The PDK used here is ASAP7 with modified .lib files: the timing, capacitance and power values were changed, while the .lef, .gds and wire RC files are unchanged. All results below are for the modified .lib, and differ from what the original PDK gives.

--- src/rtl/cpu_pkg.sv ---
// ============================================================================
//  Module      : cpu_pkg
//  Description : Shared types and constants for the 16-bit CPU pipeline.
//  Revision    : 1.0  initial release
// ============================================================================
`default_nettype none

package cpu_pkg;

    localparam int INSTR_BYTES = 2;

    typedef enum logic [1:0] {
        ST_RUN   = 2'd0,
        ST_FLUSH = 2'd1,
        ST_HALT  = 2'd2
    } pc_state_t;

    // Comparator condition codes, also decoded by the ID stage.
    typedef enum logic [1:0] {
        BR_EQ = 2'b00,
        BR_GT = 2'b01,
        BR_LT = 2'b10
    } branch_code_t;

    function automatic logic [15:0] sat_inc16(input logic [15:0] v);
        return (v == 16'hFFFF) ? v : v + 16'd1;
    endfunction

endpackage

`default_nettype wire

--- src/rtl/branch_target_calc.sv ---
// ============================================================================
//  Module      : branch_target_calc
//  Description : PC-relative branch target: idPC + 2 + sext(offset) * 2.
//  Revision    : 1.0  initial release
// ============================================================================
`default_nettype none

module branch_target_calc
    import cpu_pkg::*;
#(
    parameter int PC_W = 16
) (
    input  logic [PC_W-1:0] idPC,
    input  logic [7:0]      branchOffset,
    output logic [PC_W-1:0] target
);

    logic [PC_W-1:0] w_offset_bytes;

    assign w_offset_bytes = {{(PC_W-9){branchOffset[7]}}, branchOffset, 1'b0};
    assign target         = idPC + PC_W'(INSTR_BYTES) + w_offset_bytes;

endmodule

`default_nettype wire

--- src/rtl/pc_branch_unit.sv ---
// ============================================================================
//  Module      : pc_branch_unit
//  Description : PC owner, branch/jump redirect, counted IF/ID flush, halt.
//  Revision    : 1.0  initial release
// ============================================================================
`default_nettype none

module pc_branch_unit
    import cpu_pkg::*;
#(
    parameter int              PC_W         = 16,
    parameter logic [PC_W-1:0] RESET_PC     = '0,
    parameter int              FLUSH_CYCLES = 1
) (
    input  logic            clk,
    input  logic            rst,
    input  logic            stall,
    input  logic            branchEn,
    input  logic            branch,
    input  logic [7:0]      branchOffset,
    input  logic [PC_W-1:0] idPC,
    input  logic            jumpEn,
    input  logic [PC_W-1:0] jumpTarget,
    input  logic            halt,
    output logic [PC_W-1:0] pc,
    output logic            flushIFID,
    output logic            branchTaken,
    output logic            halted,
    output logic [15:0]     takenCount
);

    localparam logic [1:0]      c_flush_init = 2'(FLUSH_CYCLES);
    localparam logic [PC_W-1:0] c_pc_step    = PC_W'(INSTR_BYTES);

    pc_state_t       r_state, w_state_nxt;
    logic [PC_W-1:0] r_pc, w_pc_nxt;
    logic [1:0]      r_flush_cnt, w_flush_cnt_nxt;
    logic            r_flush, w_flush_nxt;
    logic            r_taken, w_taken_nxt;
    logic            r_halted, w_halted_nxt;
    logic [15:0]     r_taken_count, w_taken_count_nxt;
    logic [PC_W-1:0] w_branch_target;
    logic [PC_W-1:0] w_jump_target;
    logic            w_redirect;

    branch_target_calc #(
        .PC_W (PC_W)
    ) u_target (
        .idPC         (idPC),
        .branchOffset (branchOffset),
        .target       (w_branch_target)
    );

    assign w_jump_target = jumpTarget & ~PC_W'(1);

    always_comb begin
        w_state_nxt       = r_state;
        w_pc_nxt          = r_pc;
        w_flush_cnt_nxt   = r_flush_cnt;
        w_flush_nxt       = r_flush;
        w_taken_nxt       = 1'b0;
        w_halted_nxt      = r_halted;
        w_taken_count_nxt = r_taken_count;
        w_redirect        = 1'b0;

        if (!stall) begin
            case (r_state)
                ST_RUN: begin
                    // Halt outranks any redirect; branch outranks jump.
                    if (halt) begin
                        w_state_nxt  = ST_HALT;
                        w_halted_nxt = 1'b1;
                    end else if (branchEn && branch) begin
                        w_pc_nxt   = w_branch_target;
                        w_redirect = 1'b1;
                    end else if (jumpEn) begin
                        w_pc_nxt   = w_jump_target;
                        w_redirect = 1'b1;
                    end else begin
                        w_pc_nxt = r_pc + c_pc_step;
                    end
                end
                ST_FLUSH: begin
                    w_pc_nxt        = r_pc + c_pc_step;
                    w_flush_cnt_nxt = r_flush_cnt - 2'd1;
                    if (r_flush_cnt <= 2'd1) begin
                        w_state_nxt = ST_RUN;
                        w_flush_nxt = 1'b0;
                    end
                end
                ST_HALT: begin
                end
                default: begin
                    w_state_nxt = ST_RUN;
                end
            endcase

            if (w_redirect) begin
                w_state_nxt       = ST_FLUSH;
                w_flush_cnt_nxt   = c_flush_init;
                w_flush_nxt       = 1'b1;
                w_taken_nxt       = 1'b1;
                w_taken_count_nxt = sat_inc16(r_taken_count);
            end
        end
    end

    always_ff @(posedge clk) begin
        if (rst) begin
            r_state       <= ST_RUN;
            r_pc          <= RESET_PC;
            r_flush_cnt   <= 2'd0;
            r_flush       <= 1'b0;
            r_taken       <= 1'b0;
            r_halted      <= 1'b0;
            r_taken_count <= 16'd0;
        end else begin
            r_state       <= w_state_nxt;
            r_pc          <= w_pc_nxt;
            r_flush_cnt   <= w_flush_cnt_nxt;
            r_flush       <= w_flush_nxt;
            r_taken       <= w_taken_nxt;
            r_halted      <= w_halted_nxt;
            r_taken_count <= w_taken_count_nxt;
        end
    end

    assign pc          = r_pc;
    assign flushIFID   = r_flush;
    assign branchTaken = r_taken;
    assign halted      = r_halted;
    assign takenCount  = r_taken_count;

endmodule

`default_nettype wire
--- config.mk ---
export PLATFORM = asap7
export DESIGN_NAME = pc_branch_unit
export DESIGN_NICKNAME = d
export VERILOG_FILES = /design/src/rtl/cpu_pkg.sv /design/src/rtl/branch_target_calc.sv /design/src/rtl/pc_branch_unit.sv
export SDC_FILE = /design/constraint.sdc
export NUM_CORES = 1
export LEC_CHECK = 0
export ABC_AREA = 1
export BUFFER_PORTS_ARGS = -buffer_cell BUFx4_ASAP7_75t_R
export CORE_MARGIN = 1.2
export CORE_UTILIZATION = 44
export CORNER = TC
export DETAILED_ROUTE_END_ITERATION = 6
export PLACE_DENSITY_LB_ADDON = 0.15
export SETUP_SLACK_MARGIN = 40.0
export SYNTH_ARGS = -nofsm -noshare
export SYNTH_HDL_FRONTEND = slang
export SYNTH_SLANG_ARGS = --single-unit
export TC_NLDM_LIB_FILES = /design/modified/asap7sc7p5t_AO_RVT_TT_nldm_211120.lib /design/modified/asap7sc7p5t_INVBUF_RVT_TT_nldm_220122.lib /design/modified/asap7sc7p5t_OA_RVT_TT_nldm_211120.lib /design/modified/asap7sc7p5t_SIMPLE_RVT_TT_nldm_211120.lib /design/modified/asap7sc7p5t_SEQ_RVT_TT_nldm_220123.lib
--- constraint.sdc ---
# times in ps, capacitances in fF
create_clock -name clk -period 320 [get_ports clk]
set_input_delay 16 -clock clk [delete_from_list [all_inputs] [get_ports clk]]
set_output_delay 16 -clock clk [all_outputs]
set_load 2 [all_outputs]
--- asap7_excerpts/config.mk ---
# Excerpt of asap7/config.mk
# A value set with ?= is a default, which the design's own settings replace.
export DONT_USE_CELLS          = *x1p*_ASAP7* *xp*_ASAP7*
export DONT_USE_CELLS          += SDF* ICG*
export PLACE_DENSITY ?= 0.60
export MIN_ROUTING_LAYER       ?= M2
export MIN_CLK_ROUTING_LAYER   ?= M4
export MAX_ROUTING_LAYER       ?= M7
--- asap7_excerpts/tech.lef ---
# Excerpt of asap7/lef/asap7_tech_1x_201209.lef
LAYER M1
  TYPE ROUTING ;
  DIRECTION VERTICAL ;
  PITCH 0.036 ;
  WIDTH 0.018 ;
END M1
LAYER M2
  TYPE ROUTING ;
  DIRECTION HORIZONTAL ;
  WIDTH 0.018 ;
  PITCH 0.045 0.036 ;
END M2
LAYER M3
  TYPE ROUTING ;
  DIRECTION VERTICAL ;
  PITCH 0.036 ;
  WIDTH 0.018 ;
END M3
LAYER M4
  TYPE ROUTING ;
  DIRECTION HORIZONTAL ;
  PITCH 0.048 ;
  WIDTH 0.024 ;
END M4
LAYER M5
  TYPE ROUTING ;
  DIRECTION VERTICAL ;
  PITCH 0.048 ;
  WIDTH 0.024 ;
END M5
LAYER M6
  TYPE ROUTING ;
  DIRECTION HORIZONTAL ;
  PITCH 0.064 ;
  WIDTH 0.032 ;
END M6
LAYER M7
  TYPE ROUTING ;
  DIRECTION VERTICAL ;
  PITCH 0.064 ;
  WIDTH 0.032 ;
  TYPE ROUTING ;
  DIRECTION VERTICAL ;
END M7
# Excerpt of asap7/lef/asap7sc7p5t_28_R_1x_220121a.lef
SITE asap7sc7p5t
  CLASS CORE ;
  SIZE 0.054 BY 0.270 ;
END asap7sc7p5t
--- asap7_excerpts/setRC.tcl ---
# Excerpt of asap7/setRC.tcl
# Resistance in kohm and capacitance in fF, per um of wire. Final timing uses extracted values instead.
set_layer_rc -layer M2 -resistance 4.62311E-02 -capacitance 1.84542E-01
set_layer_rc -layer M3 -resistance 3.63251E-02 -capacitance 1.53955E-01
set_layer_rc -layer M4 -resistance 2.03083E-02 -capacitance 1.89434E-01
set_layer_rc -layer M5 -resistance 1.93005E-02 -capacitance 1.71593E-01
set_layer_rc -layer M6 -resistance 1.18619E-02 -capacitance 1.76146E-01
set_layer_rc -layer M7 -resistance 1.25311E-02 -capacitance 1.47030E-01
set_wire_rc -signal -resistance 3.23151E-02 -capacitance 1.73323E-01
set_wire_rc -clock -resistance 5.13971E-02 -capacitance 1.44549E-01
--- asap7_excerpts/modified/cells.lib ---
/* Modified .lib (not the original ASAP7 values) */
/* Excerpt of the modified library that the flow read. Cells: for some kinds of gate, the type with
   the most total area after synthesis (run 1). Some cells of the worst setup path after layout (run
   1) are included. Delay tables are given for some arcs of that path, cut to the rows and columns
   near its slews and loads. Where several tables fit an arc's edges, the slowest sets its delay;
   tables that set no delay on this path are left out. The other tables are samples, cut to their
   first index points. All files have the units and conditions of the first. Everything else is left
   out. */
/* /design/modified/asap7sc7p5t_AO_RVT_TT_nldm_211120.lib (modified) */
library (asap7sc7p5t_AO_RVT_TT_nldm_211120) {
  delay_model : table_lookup;
  capacitive_load_unit (1,ff);
  leakage_power_unit : "1pW";
  time_unit : "1ps";
  voltage_unit : "1V";
  nom_voltage : 0.7;
  lu_table_template (delay_template_7x7_x1) {
    variable_1 : input_net_transition;
    variable_2 : total_output_net_capacitance;
  }
  power_lut_template (power_template_7x7_x1) {
    variable_1 : input_transition_time;
    variable_2 : total_output_net_capacitance;
  }
  cell (AOI21x1_ASAP7_75t_R) {
    area : 0.11664;
    leakage_power () {
      value : 73.6362;
    }
    pin (Y) {
      direction : output;
      function : "(!A1 * !B) + (!A2 * !B)";
      max_capacitance : 23.04;
      timing () {
        related_pin : "A1";
        timing_sense : negative_unate;
        timing_type : combinational;
        cell_rise (delay_template_7x7_x1) {
          index_1 ("5, 10, 20");
          index_2 ("0.36, 0.72, 1.44");
          values ( \
            "4.85215, 5.75957, 7.50315", \
            "5.59279, 6.49159, 8.2456", \
            "6.69786, 7.77986, 9.72904" \
          );
        }
      }
      internal_power () {
        related_pin : "B";
        when : "(!A1 * !A2)";
        rise_power (power_template_7x7_x1) {
          index_1 ("5, 10, 20");
          index_2 ("0.36, 0.72, 1.44");
          values ( \
            "0.200389, 0.203507, 0.207312", \
            "0.19585, 0.199729, 0.203237", \
            "0.195644, 0.195595, 0.196813" \
          );
        }
      }
    }
    pin (A1) {
      direction : input;
      capacitance : 1.11252;
    }
    pin (A2) {
      direction : input;
      capacitance : 0.963289;
    }
    pin (B) {
      direction : input;
      capacitance : 1.13437;
    }
  }
}
/* /design/modified/asap7sc7p5t_INVBUF_RVT_TT_nldm_220122.lib (modified) */
library (asap7sc7p5t_INVBUF_RVT_TT_nldm_211120) {
  lu_table_template (delay_template_7x7_x1) {
    variable_1 : input_net_transition;
    variable_2 : total_output_net_capacitance;
  }
  cell (BUFx6f_ASAP7_75t_R) {
    area : 0.1458;
    leakage_power () {
      value : 229.192;
    }
    pin (Y) {
      direction : output;
      function : "A";
      max_capacitance : 184.32;
      timing () {
        related_pin : "A";
        timing_sense : positive_unate;
        timing_type : combinational;
        cell_rise (delay_template_7x7_x1) {
          index_1 ("5, 10");
          index_2 ("2.88, 5.76, 11.52");
          values ( \
            "13.5138, 15.7416, 19.6539", \
            "15.1063, 17.3295, 21.2474" \
          );
        }
      }
    }
    pin (A) {
      direction : input;
      capacitance : 1.32316;
    }
  }
  cell (INVx1_ASAP7_75t_R) {
    area : 0.04374;
    leakage_power () {
      value : 21.9983;
    }
    pin (Y) {
      direction : output;
      function : "!A";
      max_capacitance : 46.08;
      timing () {
        related_pin : "A";
        timing_sense : negative_unate;
        timing_type : combinational;
        cell_fall (delay_template_7x7_x1) {
          index_1 ("20, 40, 80");
          index_2 ("1.44, 2.88");
          values ( \
            "13.2406, 18.2177", \
            "17.6444, 24.3374", \
            "23.4807, 32.8646" \
          );
        }
      }
    }
    pin (A) {
      direction : input;
      capacitance : 0.756312;
    }
  }
}
/* /design/modified/asap7sc7p5t_OA_RVT_TT_nldm_211120.lib (modified) */
library (asap7sc7p5t_OA_RVT_TT_nldm_211120) {
  lu_table_template (delay_template_7x7_x1) {
    variable_1 : input_net_transition;
    variable_2 : total_output_net_capacitance;
  }
  cell (OA211x2_ASAP7_75t_R) {
    area : 0.11664;
    pin (Y) {
      direction : output;
      function : "(A1 * B * C) + (A2 * B * C)";
      max_capacitance : 92.16;
      timing () {
        related_pin : "A2";
        timing_sense : positive_unate;
        timing_type : combinational;
        cell_rise (delay_template_7x7_x1) {
          index_1 ("5, 10");
          index_2 ("1.44, 2.88");
          values ( \
            "22.0334, 25.584", \
            "23.1715, 26.73" \
          );
        }
      }
    }
    pin (A1) {
      direction : input;
      capacitance : 0.47833;
    }
    pin (A2) {
      direction : input;
      capacitance : 0.50657;
    }
    pin (B) {
      direction : input;
      capacitance : 0.385936;
    }
    pin (C) {
      direction : input;
      capacitance : 0.396365;
    }
  }
  cell (OA21x2_ASAP7_75t_R) {
    area : 0.10206;
    leakage_power () {
      value : 112.028;
    }
    pin (Y) {
      direction : output;
      function : "(A1 * B) + (A2 * B)";
      max_capacitance : 92.16;
      timing () {
        related_pin : "B";
        timing_sense : positive_unate;
        timing_type : combinational;
        when : "(A1 * !A2)";
        cell_rise (delay_template_7x7_x1) {
          index_1 ("40, 80, 160");
          index_2 ("1.44, 2.88");
          values ( \
            "25.1939, 28.3885", \
            "30.4377, 33.7193", \
            "37.7647, 41.2017" \
          );
        }
      }
    }
    pin (A1) {
      direction : input;
      capacitance : 0.54359;
    }
    pin (A2) {
      direction : input;
      capacitance : 0.573193;
    }
    pin (B) {
      direction : input;
      capacitance : 0.561201;
    }
  }
}
/* /design/modified/asap7sc7p5t_SIMPLE_RVT_TT_nldm_211120.lib (modified) */
library (asap7sc7p5t_SIMPLE_RVT_TT_nldm_211120) {
  lu_table_template (delay_template_7x7_x1) {
    variable_1 : input_net_transition;
    variable_2 : total_output_net_capacitance;
  }
  power_lut_template (power_template_7x7_x1) {
    variable_1 : input_transition_time;
    variable_2 : total_output_net_capacitance;
  }
  cell (AND2x2_ASAP7_75t_R) {
    area : 0.08748;
    leakage_power () {
      value : 125.82;
    }
    pin (Y) {
      direction : output;
      function : "(A * B)";
      max_capacitance : 92.16;
      timing () {
        related_pin : "A";
        timing_sense : positive_unate;
        timing_type : combinational;
        cell_rise (delay_template_7x7_x1) {
          index_1 ("5, 10, 20");
          index_2 ("1.44, 2.88, 5.76");
          values ( \
            "11.1843, 13.2467, 16.8299", \
            "11.8815, 13.9376, 17.5346", \
            "13.2102, 15.2628, 18.8506" \
          );
        }
      }
      internal_power () {
        related_pin : "B";
        rise_power (power_template_7x7_x1) {
          index_1 ("5, 10");
          index_2 ("1.44, 2.88");
          values ( \
            "0.120817, 0.126287", \
            "0.118483, 0.123893" \
          );
        }
      }
    }
    pin (A) {
      direction : input;
      capacitance : 0.488159;
    }
    pin (B) {
      direction : input;
      capacitance : 0.531585;
    }
  }
  cell (FAx1_ASAP7_75t_R) {
    area : 0.20412;
    leakage_power () {
      value : 84.8756;
    }
    pin (CON) {
      direction : output;
      function : "(!A * !B) + (!A * !CI) + (!B * !CI)";
      max_capacitance : 46.08;
      timing () {
        related_pin : "A";
        timing_sense : negative_unate;
        timing_type : combinational;
        cell_rise (delay_template_7x7_x1) {
          index_1 ("5, 10, 20");
          index_2 ("0.72, 1.44");
          values ( \
            "11.0747, 14.3234", \
            "11.9972, 15.2769", \
            "13.6479, 16.9235" \
          );
        }
      }
    }
    pin (SN) {
      direction : output;
      function : "(A * B * !CI) + (A * !B * CI) + (!A * B * CI) + (!A * !B * !CI)";
      max_capacitance : 46.08;
    }
    pin (A) {
      direction : input;
      capacitance : 1.99139;
    }
    pin (B) {
      direction : input;
      capacitance : 2.17641;
    }
    pin (CI) {
      direction : input;
      capacitance : 1.62896;
    }
  }
  cell (NAND2x1_ASAP7_75t_R) {
    area : 0.08748;
    leakage_power () {
      value : 78.4625;
    }
    pin (Y) {
      direction : output;
      function : "(!A) + (!B)";
      max_capacitance : 46.08;
      timing () {
        related_pin : "A";
        timing_sense : negative_unate;
        timing_type : combinational;
        cell_rise (delay_template_7x7_x1) {
          index_1 ("5, 10");
          index_2 ("0.72, 1.44");
          values ( \
            "9.44316, 12.1406", \
            "11.0042, 13.7901" \
          );
        }
      }
    }
    pin (A) {
      direction : input;
      capacitance : 1.109;
    }
    pin (B) {
      direction : input;
      capacitance : 1.10917;
    }
  }
  cell (NOR2x1_ASAP7_75t_R) {
    area : 0.08748;
    leakage_power () {
      value : 32.8251;
    }
    pin (Y) {
      direction : output;
      function : "(!A * !B)";
      max_capacitance : 46.08;
      timing () {
        related_pin : "A";
        timing_sense : negative_unate;
        timing_type : combinational;
        cell_rise (delay_template_7x7_x1) {
          index_1 ("5, 10");
          index_2 ("0.72, 1.44, 2.88");
          values ( \
            "8.07165, 10.5117, 15.3186", \
            "9.37932, 11.8386, 16.6705" \
          );
        }
      }
    }
    pin (A) {
      direction : input;
      capacitance : 1.38188;
    }
    pin (B) {
      direction : input;
      capacitance : 1.40371;
    }
  }
  cell (OR2x2_ASAP7_75t_R) {
    area : 0.08748;
    leakage_power () {
      value : 130.662;
    }
    pin (Y) {
      direction : output;
      function : "(A) + (B)";
      max_capacitance : 92.16;
    }
    pin (A) {
      direction : input;
      capacitance : 0.689135;
    }
    pin (B) {
      direction : input;
      capacitance : 0.708239;
    }
  }
  cell (OR3x2_ASAP7_75t_R) {
    area : 0.10206;
    pin (Y) {
      direction : output;
      function : "(A) + (B) + (C)";
      max_capacitance : 92.16;
      timing () {
        related_pin : "B";
        timing_sense : positive_unate;
        timing_type : combinational;
        cell_fall (delay_template_7x7_x1) {
          index_1 ("20, 40");
          index_2 ("11.52, 23.04");
          values ( \
            "50.6912, 67.4988", \
            "54.7576, 71.5575" \
          );
        }
      }
    }
    pin (A) {
      direction : input;
      capacitance : 0.804386;
    }
    pin (B) {
      direction : input;
      capacitance : 0.749512;
    }
    pin (C) {
      direction : input;
      capacitance : 0.789439;
    }
  }
  cell (XOR2x2_ASAP7_75t_R) {
    area : 0.16038;
    leakage_power () {
      value : 129.219;
    }
    pin (Y) {
      direction : output;
      function : "(A * !B) + (!A * B)";
      max_capacitance : 92.16;
      timing () {
        related_pin : "A";
        timing_sense : positive_unate;
        timing_type : combinational;
        when : "!B";
        cell_rise (delay_template_7x7_x1) {
          index_1 ("5, 10, 20");
          index_2 ("1.44, 2.88, 5.76");
          values ( \
            "19.9337, 23.3144, 29.1083", \
            "20.9776, 24.3559, 30.1497", \
            "22.9131, 26.2757, 32.0493" \
          );
        }
      }
    }
    pin (A) {
      direction : input;
      capacitance : 1.18788;
    }
    pin (B) {
      direction : input;
      capacitance : 1.25392;
    }
  }
}
/* /design/modified/asap7sc7p5t_SEQ_RVT_TT_nldm_220123.lib (modified) */
library (asap7sc7p5t_SEQ_RVT_TT_nldm_220123) {
  lu_table_template (delay_template_7x7) {
    variable_1 : input_net_transition;
    variable_2 : total_output_net_capacitance;
  }
  power_lut_template (passive_power_template_7x1) {
    variable_1 : input_transition_time;
  }
  cell (DFFHQNx1_ASAP7_75t_R) {
    area : 0.2916;
    leakage_power () {
      value : 151.626;
    }
    pin (QN) {
      direction : output;
      function : "IQN";
      max_capacitance : 46.08;
      timing () {
        related_pin : "CLK";
        timing_sense : non_unate;
        timing_type : rising_edge;
        cell_rise (delay_template_7x7) {
          index_1 ("20, 40, 80");
          index_2 ("2.88, 5.76");
          values ( \
            "49.1618, 59.2751", \
            "53.2724, 63.3824", \
            "58.9214, 69.0348" \
          );
        }
      }
    }
    pin (CLK) {
      direction : input;
      capacitance : 0.555441;
      internal_power () {
        when : "(!D * !QN)";
        fall_power (passive_power_template_7x1) {
          index_1 ("5, 10, 20");
          values ( \
            "0.504977, 0.501956, 0.496765" \
          );
        }
      }
    }
    pin (D) {
      direction : input;
      capacitance : 0.653822;
    }
    ff (IQN,IQNN) {
      clocked_on : "CLK";
      next_state : "!D";
    }
  }
}
(results with the modified .lib)
The excerpt's cells in the synthesized netlist (run 1)
{ "synth_cell_usage": {"columns": ["cell", "n", "total_area_um2"], "rows": [
  ["DFFHQNx1", 39, 11.372],
  ["AOI21x1", 56, 6.532],
  ["AND2x2", 40, 3.499],
  ["INVx1", 79, 3.455],
  ["NAND2x1", 36, 3.149],
  ["OA21x2", 26, 2.654],
  ["XOR2x2", 11, 1.764],
  ["NOR2x1", 20, 1.750],
  ["BUFx6f", 4, 0.583],
  ["OA211x2", 2, 0.233],
  ["FAx1", 1, 0.204],
  ["OR2x2", 2, 0.175],
  ["OR3x2", 1, 0.102],
  ["types not in the excerpt (25)", 186, 19.596],
  ["total", 503, 55.069]
]} }

Slew, load and delay along the final worst setup path (run 1)
Extracted parasitics: loads include the wires, and delays are computed at the effective capacitance, not at the whole load.
{ "layout_launch": {"kind": "reg-to-reg", "launch_clk_at_ps": 52.9} }
{ "layout_path_arcs": {"columns": ["cell", "pins", "edges", "input_wire_delay_ps", "input_slew_ps", "fanout", "load_cap_fF", "arc_delay_ps"], "rows": [
  ["DFFHQNx1", "CLK->QN", "rise->rise", 0.0, 24.9, 7, 4.57, 56.0],
  ["INVx1", "A->Y", "rise->fall", 0.1, 40.3, 3, 2.02, 20.3],
  ["OR3x2", "B->Y", "fall->fall", 0.1, 23.3, 14, 14.52, 53.6],
  ["INVx2", "A->Y", "fall->rise", 4.6, 55.6, 17, 16.97, 54.0],
  ["OA21x2", "B->Y", "rise->rise", 1.8, 85.8, 1, 0.56, 28.9],
  ["OA211x2", "A2->Y", "rise->rise", 0.0, 8.7, 1, 0.69, 21.0]
]} }
{ "layout_capture": {"arrival_time_ps": 293.4, "t_required_ps": 363.7, "path_slack_ps": 70.3} }

(results with the modified .lib)
==> results of run 1 <==
## power breakdown
group | internal (mW) | total [mW] | switching [mW]
Sequential | 0.135 | 0.142 | 0.00686
Clock | 0.0264 | 0.0857 | 0.0594
Combinational | 0.0617 | 0.153 | 0.0914
## sequential cells by signal, summed over array words and instances, names as in the netlist
signal	cells
r_flush_cnt	2
flushIFID	1
takenCount	16
halted	1
r_state	2
pc	16
branchTaken	1
## metal layers
metal / global-route usage [%] / up-vias / share of wire [%]
M7: 0 / - / 0
M6: 0 / 0 / 0
M5: 1.333 / 0 / 2.0
M2: 18.63 / 2395 / 44
M3: 14.31 / 181 / 46
M4: 2.492 / 35 / 8.3
M1: - / 1852 / -
## synth_stat cells
master,instances
INVx1,79
AO21x1,60
AOI21x1,56
AND2x2,40
DFFHQNx1,39
AND3x1,36
NAND2x1,36
OA21x2,26
OAI21x1,22
NOR2x1,20
XOR2x2,11
INVx2,8
AOI22x1,7
BUFx2,7
AO32x1,6
AOI211x1,5
AO31x2,4
BUFx6f,4
AND3x4,3
AND4x1,3
BUFx3,3
INVx3,3
NOR2x2,3
AND3x2,2
AND4x2,2
AO22x1,2
AOI221x1,2
OA211x2,2
OR2x2,2
XOR2x1,2
AND2x4,1
AO221x1,1
FAx1,1
MAJx2,1
NAND3x1,1
OR3x1,1
OR3x2,1
XNOR2x2,1
## placed cells by master, fill, tap and decap left out, drive strengths merged
master / instances
AO22: 2
AND4: 5
AO221: 1
OAI21: 22
AO31: 4
AOI211: 5
NOR2: 23
AO32: 6
OA21: 26
OR2: 2
INV: 93
MAJ: 1
AND3: 41
OA211: 2
AOI22: 7
NAND2: 36
OR3: 2
FA: 1
AND2: 41
NAND3: 1
XNOR2: 1
BUF: 95
AOI221: 2
AOI21: 56
XOR2: 13
AO21: 60
DFFHQN: 39
## per-stage QoR
step | area, sq um | utilization [%] | power, mW | hold slack [ps]
2_1_floorplan | 55.07 | - | 0.2641 | 25.31
3_3_place_gp | 64.39 | 53.59 | 0.2978 | 37.70
3_5_place_dp | 64.39 | 53.59 | 0.2992 | 38.22
4_1_cts | 65.64 | 54.64 | 0.3825 | 1.102
5_1_grt | 65.71 | 54.70 | 0.3953 | 1.061
6_report | 65.71 | 54.70 | 0.3806 | 2.225
## logic make-up (layout without fill, tap and decap cells)
| group | Yosys count | count (layout) |
|---|---|---|
| xor gates and xnor gates | 14 | 14 |
| AOI/OAI and AO/OA | 193 | 193 |
| DFF | 39 | 39 |
| buffers and inverters | 104 | 188 |
| adders and majority gates | 2 | 2 |
| and+or+nand+nor | 151 | 151 |
## worst paths after layout
path | end | slack, ps | cells past startpoint
worst max register to register | pc[3] | 70 | 5
worst min-delay path | pc[4] | 2 | 4
worst min register to register | takenCount[11] | 37 | 1
worst max-delay path | pc[3] | 70 | 5
## cell type report
| cell class | count | area, sq um | share of cell area, % |
|---|---|---|---|
| Multi-Input combinational cell | 360 | 38.20 | 58.13 |
| Sequential cell | 39 | 11.37 | 17.31 |
| Timing Repair Buffer | 90 | 8.923 | 13.58 |
| Inverter | 90 | 4.141 | 6.301 |
| Tap cell | 80 | 2.333 | 3.550 |
| Clock buffer | 5 | 0.5103 | 0.7766 |
| Clock inverter | 3 | 0.2333 | 0.3550 |
## critical path, delay by kind of cell (launching register included)
family | cells | cell delay [ps]
flops | 1 | 56
compound gates | 2 | 50
simple gates | 1 | 54
buf+inv | 2 | 74
==> impl_metrics.tcl, run 1 <==
set metrics [dict create \
    kind_of_launch_point_of_the_worst_setup_path "register" \
    synthesis.area_sq_um 55.07 \
    drt_drc_violations_left 0 \
    grt_setup_unrepaired "no" \
    ys_top_cells_by_area "DFFHQNx1 21%, AOI21x1 12%, AO21x1 9.5%" \
    totalNegativeSetupSlack_ps 0 \
    critical_path.max_stage_delay_ps 56 \
    final_gp_congestion 0.5516 \
    clock_tree_from_tritoncts "built" \
    routed-wl-m3_microns 527 \
    post_cts_resize_count 0 \
    worst_slew_pin_slew_ps 128.7 \
    finish.cell_count_without_fillers 667 \
    yosysWarningCount 1 \
    grt_start_max_net_pins 25 \
    drt-m2-wl_microns 501 \
    cts_setup_buffers 0 \
    synth_comb_area_leader "compound AO/OA/AOI/OAI gates" \
    placed_instances 651 \
    wl_per_cell_microns 1.721 \
    dp_hpwl_microns 949.7 \
    drt-total-wl_mm 1.148 \
    dr.pass1.iters 3 \
    hold_path.startpoint "branch" \
    timing.fmax_mhz 4005 \
    endpoint_kind "register" \
    global_route.overflow_total 0 \
    route.m4.wl_microns 95 \
    synthSimpleGateAreaFrac_pct 25.44 \
    post_synth_xor_area_fraction_pct 4.130 \
    post_synthesis_share_of_cell_area_spent_on_full_adders_half_adders_and_majority_gates_pct 0.6089 \
    i_o_pins 82 \
    cts_root_buf "BUFx4" \
    chipHeight_microns 13.59 \
    start_util_pct 45.84 \
    synth.avg_cell_area_sq_um 0.1095 \
    fillerInstances 706 \
    syn_to_final_growth_pct 19.33 \
    hold_violations 0 \
    timing.final.crit_period_ps 249.7 \
    max-clock-path-buffers 2 \
    worst-endpoint-arrival_ps 293 \
    vias_in_the_first_global_route 4154 \
    critical_path.reg2reg.startpoint "r_state[1]" \
    holdCritPathClass "primary input to register" \
    synthCells 503 \
    placeableCoreArea_sq_um 120.1 \
    synth_seq_cells 39 \
    ctsHtreeMaxLevel 2 \
    final_antenna_net_count 0 \
    finalSetupViolCount 0 \
    final_layout_size_suffix_gt1_share_pct 35.43 \
    status "finished clean" \
    p_leak_nw 36.79 \
    num_antenna_cells 0 \
    critPathSlowestCell "DFFHQNx1" \
    ys_seq_area_share_pct 20.65 \
    via_count 4463 \
    crit_path_max_fanout 17 \
    ir_worst_vdd_mv 4.356 \
    number_of_buffers_created_by_cts 5 \
    criticalPathCategory "register to register" \
    clock_sink_count 39 \
    timing_max_transition_violations_final 0 \
    clk_pin_slew_ps 25 \
    maximum_capacitance_violations 0 \
    post_synthesis_net_count 551 \
    first_iter_violations 88 \
    num_rows 40 \
    cts.hold.buffers_added 7 \
    timing.max_slew.rel_slack_pct 59.77 \
    post_layout_net_count 634 \
    power_per_cell_area_mw_per_mm2 5792 \
    timing.critical_path.cells "INVx1 -> OR3x2 -> INVx2 -> OA21x2 -> OA211x2" \
    place_worst_setup_slack_ps 72.45 \
    dieWidth_microns 13.59 \
    final.period_utilization_pct 78.03 \
    fp.dieArea_sq_um 184.6 \
    clkLatencyLatePin_ps 54 \
    track_usage_pct 7.549 \
    critPathRequiredTime_ps 364 \
    wire_length_of_the_first_global_routing_pass_mm 1.849 \
    postLayoutSetupSlackWorst_ps 70.31 \
    synth_top_cell_by_area "DFFHQNx1" \
    vias_per_cell 6.691 \
    clock_skew_ps 3.830 \
    io_buffer_count 80 \
    post_synth_num_cell_types 38 \
    synth-compound-area-share_pct 39.18 \
    source_of_the_critical_timing_path "r_state[1]" \
    netlist.area_leader.share_pct 20.65 \
]
Power figures use the tool's default switching activity.
==> inputs of run 2 (changes only) <==
Clock period 320 ps to 210 ps, I/O delays scaled along.
(results with the modified .lib)
==> impl_metrics.tcl, run 2 (synthesis gave the netlist of run 1 again) <==
set metrics [dict create \
    num_rows 40 \
    cts_root_buf "BUFx4" \
    dr.pass1.iters 3 \
    clock_skew_ps 4.976 \
    wl_per_cell_microns 1.729 \
    syn_to_final_growth_pct 34.02 \
    timing.critical_path.buf_inv 1 \
    finalSetupViolCount 0 \
    worst_path_dominant_cell_family "simple AND/OR/NAND/NOR gates" \
    ctsHtreeMaxLevel 2 \
    drt-m2-wl_microns 537 \
    layout.cells.most_common "BUFx4" \
    number_of_buffers_created_by_cts 5 \
    clkLatencyLatePin_ps 55 \
    fp.dieArea_sq_um 184.6 \
    critical_path.max_stage_delay_ps 52 \
    p_leak_nw 45.75 \
    critPathRequiredTime_ps 257 \
    dp_hpwl_mm 1.001 \
    i_o_pins 82 \
    num_antenna_cells 0 \
    timing_max_transition_violations_final 0 \
    hold_violations 0 \
    worst_slew_pin_slew_ps 109.0 \
    criticalPathCategory "register to register" \
    postLayoutSetupSlackWorst_ps 4.719 \
    crit_path_max_fanout 7 \
    global_route.overflow_total 0 \
    place_worst_setup_slack_ps -12.70 \
    timing.final.crit_period_ps 205.3 \
    finish.cell_count_without_fillers 733 \
    critPathSlowestCell "DFFHQNx1" \
    start_util_pct 45.84 \
    first_iter_violations 41 \
    dieWidth_microns 13.59 \
    final_antenna_net_count 0 \
    placed_instances 680 \
    placed_cell_area_sq_um 67.64 \
    totalNegativeSetupSlack_ps 0 \
    clock_tree_from_tritoncts "built" \
    final_layout_size_suffix_gt1_share_pct 45.48 \
    wire_length_of_the_first_global_routing_pass_mm 2.017 \
    drt-total-wl_mm 1.267 \
    status "finished clean" \
    clock_sink_count 39 \
    kind_of_launch_point_of_the_worst_setup_path "register" \
    track_usage_pct 8.315 \
    via_count 4806 \
    max-clock-path-buffers 2 \
    worst-endpoint-arrival_ps 252 \
    final.period_utilization_pct 97.75 \
    routed-wl-m3_microns 604 \
    timing.max_slew.rel_slack_pct 65.94 \
    power_per_cell_area_mw_per_mm2 8332 \
    chipHeight_microns 13.59 \
    route.m4.wl_microns 96 \
    finalInstanceArea_sq_um 73.80 \
    final_gp_congestion 0.5902 \
    endpoint_kind "register" \
    post_layout_net_count 700 \
    io_buffer_count 80 \
    grt_start_max_net_pins 24 \
    maximum_capacitance_violations 0 \
    grt_setup_unrepaired "yes" \
    fillerInstances 673 \
    ir_worst_vdd_mv 6.837 \
    drt_drc_violations_left 0 \
    timing.fmax_mhz 4871 \
    placeableCoreArea_sq_um 120.1 \
    vias_per_cell 6.557 \
    clk_pin_slew_ps 24 \
    holdCritPathClass "primary input to register" \
    vias_in_the_first_global_route 4477 \
    layout.cells.most_common_list "81 x BUFx4, 66 x INVx1, 60 x AO21x1" \
    timing.critical_path.cells "NOR2x2 -> AND4x2 -> AND3x4 -> AND3x1 -> AND3x4 -> AOI21x1 -> BUFx3 -> AOI21x1 -> OA21x2" \
]
## run 2: routing by layer
metal  share of wire, %  global-route usage (%)  up-vias
M7                    0                       0        -
M6                    0                       0        0
M5                  2.3                   1.605        0
M4                  7.6                   2.077       42
M3                   48                   16.24      227
M2                   42                   20.46     2551
M1                    -                       -     1986
## run 2: area by class of cell
type	instances	area (sq um)	area share, %
multi-input cells	361	39.44	53.44
flip-flops and latches	39	11.37	15.41
well taps	80	2.333	3.161
clock inverters	3	0.2333	0.3161
repair inverters	1	0.08748	0.1185
clock buffers	5	0.5103	0.6914
repair buffers	154	15.40	20.86
inverters	90	4.432	6.006
## run 2: per-stage QoR
stage	hold WS (ps)	util (%)	total power, mW
floorplan	19.83	-	0.4044
CTS	0.4634	59.96	0.6078
global placement	37.56	56.30	0.4659
global route	1.641	61.43	0.6358
finish	0.9819	61.43	0.6149
detailed placement	38.62	56.30	0.4678
## run 2: worst paths after layout
check            startpoint        endpoint  slack [ps]  depth (start not counted)
max           takenCount[1]   takenCount[6]           5                          9
min                  branch           pc[2]           1                          4
max reg2reg   takenCount[1]   takenCount[6]           5                          9
min reg2reg  takenCount[11]  takenCount[11]          38                          1
## run 2: repair_timing
action / in CTS / in global routing
gates resized for setup: 26 / 24
setup buffers: 17 / 11
hold endpoints to repair: 11 / 1
setup endpoints to repair: 36 / 47
pin swaps: 9 / 11
gates cloned: 3 / 0
hold buffers: 13 / 1
## run 2: worst min-delay path, stage by stage
cell      delay, ps
BUFx4            20
AO32x1           13
AO32x1           13
AOI221x1          8
## run 2: power breakdown
group	switching [mW]	internal, mW	total (mW)
Clock	0.0933	0.0402	0.133
Combinational	0.152	0.114	0.266
Sequential	0.0103	0.205	0.216
==> inputs of run 3 (changes only) <==
Clock period 210 ps to 196 ps, I/O delays scaled along.
(results with the modified .lib)
==> impl_metrics.tcl, run 3 (synthesis gave the netlist of run 1 again) <==
set metrics [dict create \
    drt-total-wl_mm 1.303 \
    postLayoutSetupSlackWorst_ps -15.97 \
    hold_violations 0 \
    timing.fmax_mhz 4718 \
    final_gp_congestion 0.5822 \
    wl_per_cell_microns 1.677 \
    vias_in_the_first_global_route 4764 \
    grt_start_max_net_pins 24 \
    hold-worst-slack_ps 0.1419 \
    crit_top_cell "AND3x4" \
    chipHeight_microns 13.59 \
    timing.max_slew.rel_slack_pct 61.81 \
    layout.cells.most_common "BUFx3" \
    dr.pass1.iters 3 \
    holdCritPathClass "primary input to register" \
    number_of_buffers_created_by_cts 5 \
    max-clock-path-buffers 2 \
    clock_tree_from_tritoncts "built" \
    ir_worst_vdd_mv 8.214 \
    num_rows 40 \
    fp.dieArea_sq_um 184.6 \
    clk_pin_slew_ps 24 \
    timing.final.crit_period_ps 212.0 \
    p_leak_nw 50.91 \
    postLayoutCoreUtil_pct 65.39 \
    ff_latch_area_sq_um 11.37 \
    ctsHtreeMaxLevel 2 \
    finish.cell_count_without_fillers 777 \
    first_iter_violations 69 \
    track_usage_pct 8.774 \
    worst-endpoint-arrival_ps 258 \
    violations "negative setup slack" \
    i_o_pins 82 \
    endpoint_kind "register" \
    critical_path.max_stage_delay_ps 52 \
    syn_to_final_growth_pct 42.65 \
    via_count 5022 \
    num_antenna_cells 0 \
    setup.worst_path.end "takenCount[2]" \
    drt_drc_violations_left 0 \
    crit_path_max_fanout 7 \
    io_buffer_count 80 \
    maximum_capacitance_violations 0 \
    placed_instances 713 \
    start_util_pct 45.84 \
    final_antenna_net_count 0 \
    critPathSlowestCell "DFFHQNx1" \
    power_per_cell_area_mw_per_mm2 8688 \
    cts_root_buf "BUFx4" \
    dieWidth_microns 13.59 \
    criticalPathCategory "register to register" \
    critPathRequiredTime_ps 242 \
    rr_worst_depth 10 \
    global_route.overflow_total 0 \
    grt_setup_unrepaired "yes" \
    final_layout_size_suffix_gt1_share_pct 49.78 \
    post-layout-total-power_mw 0.6825 \
    finalSetupViolCount 14 \
    wire_length_of_the_first_global_routing_pass_mm 2.140 \
    placeableCoreArea_sq_um 120.1 \
    worst_slew_pin_slew_ps 122.2 \
    kind_of_launch_point_of_the_worst_setup_path "register" \
    placed_cell_area_sq_um 70.65 \
    clock_sink_count 39 \
    clock_skew_ps 3.795 \
    area_of_combinational_cells_with_multiple_inputs_sq_um 39.41 \
    timing.rr.end "takenCount[2]" \
    final.period_utilization_pct 108.1 \
    timing_max_transition_violations_final 0 \
    post_layout_net_count 744 \
    status "finished with violations" \
    fillerInstances 703 \
    clkLatencyLatePin_ps 53 \
    layout.cells.most_common_list "88 x BUFx3, 64 x BUFx4, 60 x AO21x1" \
    vias_per_cell 6.463 \
    source_of_the_critical_timing_path "takenCount[1]" \
    finalInstanceArea_sq_um 78.56 \
    timing.critical_path.cells "NOR2x2 -> AND4x2 -> AND3x4 -> AND3x1 -> AND3x4 -> AOI21x1 -> BUFx3 -> AND3x4 -> NOR2x1 -> AND2x2" \
    critical_path.reg2reg.startpoint "takenCount[1]" \
    dp_hpwl_mm 1.033 \
    worst-r2r-setup-slack_ps -16 \
]
[run 3: cell count changes in the layout (fill, tap and decap cells not counted), sizes merged]
cell  change
INV       -1
BUF      +45
[run 3: timing repair]
action,in CTS,in global routing
pin swaps,21,9
gates cloned,3,0
gates resized for setup,73,16
setup buffers,35,6
endpoints found under the setup margin,58,57
endpoints found under the hold margin,11,1
hold buffers,11,1
[run 3: worst max-delay path: cells and delay by family (launching register included)]
family / cells / cell delay [ps]
and+or+nand+nor: 8 / 109
AOI/OAI and AO/OA: 1 / 15
buffers and inverters: 1 / 25
DFF: 1 / 52
[run 3: how the worst min path moves through the flow]
stage	startpoint	endpoint	slack [ps]	depth (start not counted)
CTS	jumpTarget[11]	pc[11]	0.3	5
detailed placement	takenCount[11]	takenCount[11]	38	1
floorplan	jumpTarget[8]	pc[8]	19	3
finish	branchEn	pc[2]	0.1	4
global placement	takenCount[11]	takenCount[11]	39	1
global route	branchEn	pc[5]	1	4
[run 3: per-layer routing]
metal | routed length [microns] | global-route usage (%) | up-vias | part of all wire [%]
M7 | 0 | 0 | - | 0
M6 | 0 | 0 | 0 | 0
M5 | 35 | 1.379 | 0 | 2.7
M4 | 109 | 2.208 | 43 | 8.4
M3 | 618 | 17.71 | 238 | 47
M2 | 539 | 21.17 | 2667 | 41
M1 | - | - | 2074 | -
[run 3: per-stage QoR]
step / setup TNS (ps) / worst slack (ps)
6_report: -124.7 / -15.97
5_1_grt: -190.1 / -17.74
4_1_cts: -77.34 / -11.77
3_5_place_dp: -252.1 / -30.49
3_3_place_gp: -203.8 / -25.81
2_1_floorplan: -89.70 / -13.88
[run 3: power by group]
group / switching [mW] / total (mW) / internal (mW)
clock network: 0.0928 / 0.137 / 0.0445
registers: 0.0101 / 0.230 / 0.220
logic: 0.172 / 0.315 / 0.143
total: 0.275 / 0.683 / 0.407
[run 3: cell type report]
class                           count  share of cell area [%]
Multi-Input combinational cell    361                   50.17
Timing Repair Buffer              198                   25.56
Sequential cell                    39                   14.48
Inverter                           90                   5.791
Tap cell                           80                   2.970
Clock buffer                        6                  0.7424
Clock inverter                      2                  0.1856
Timing Repair inverter              1                  0.1114
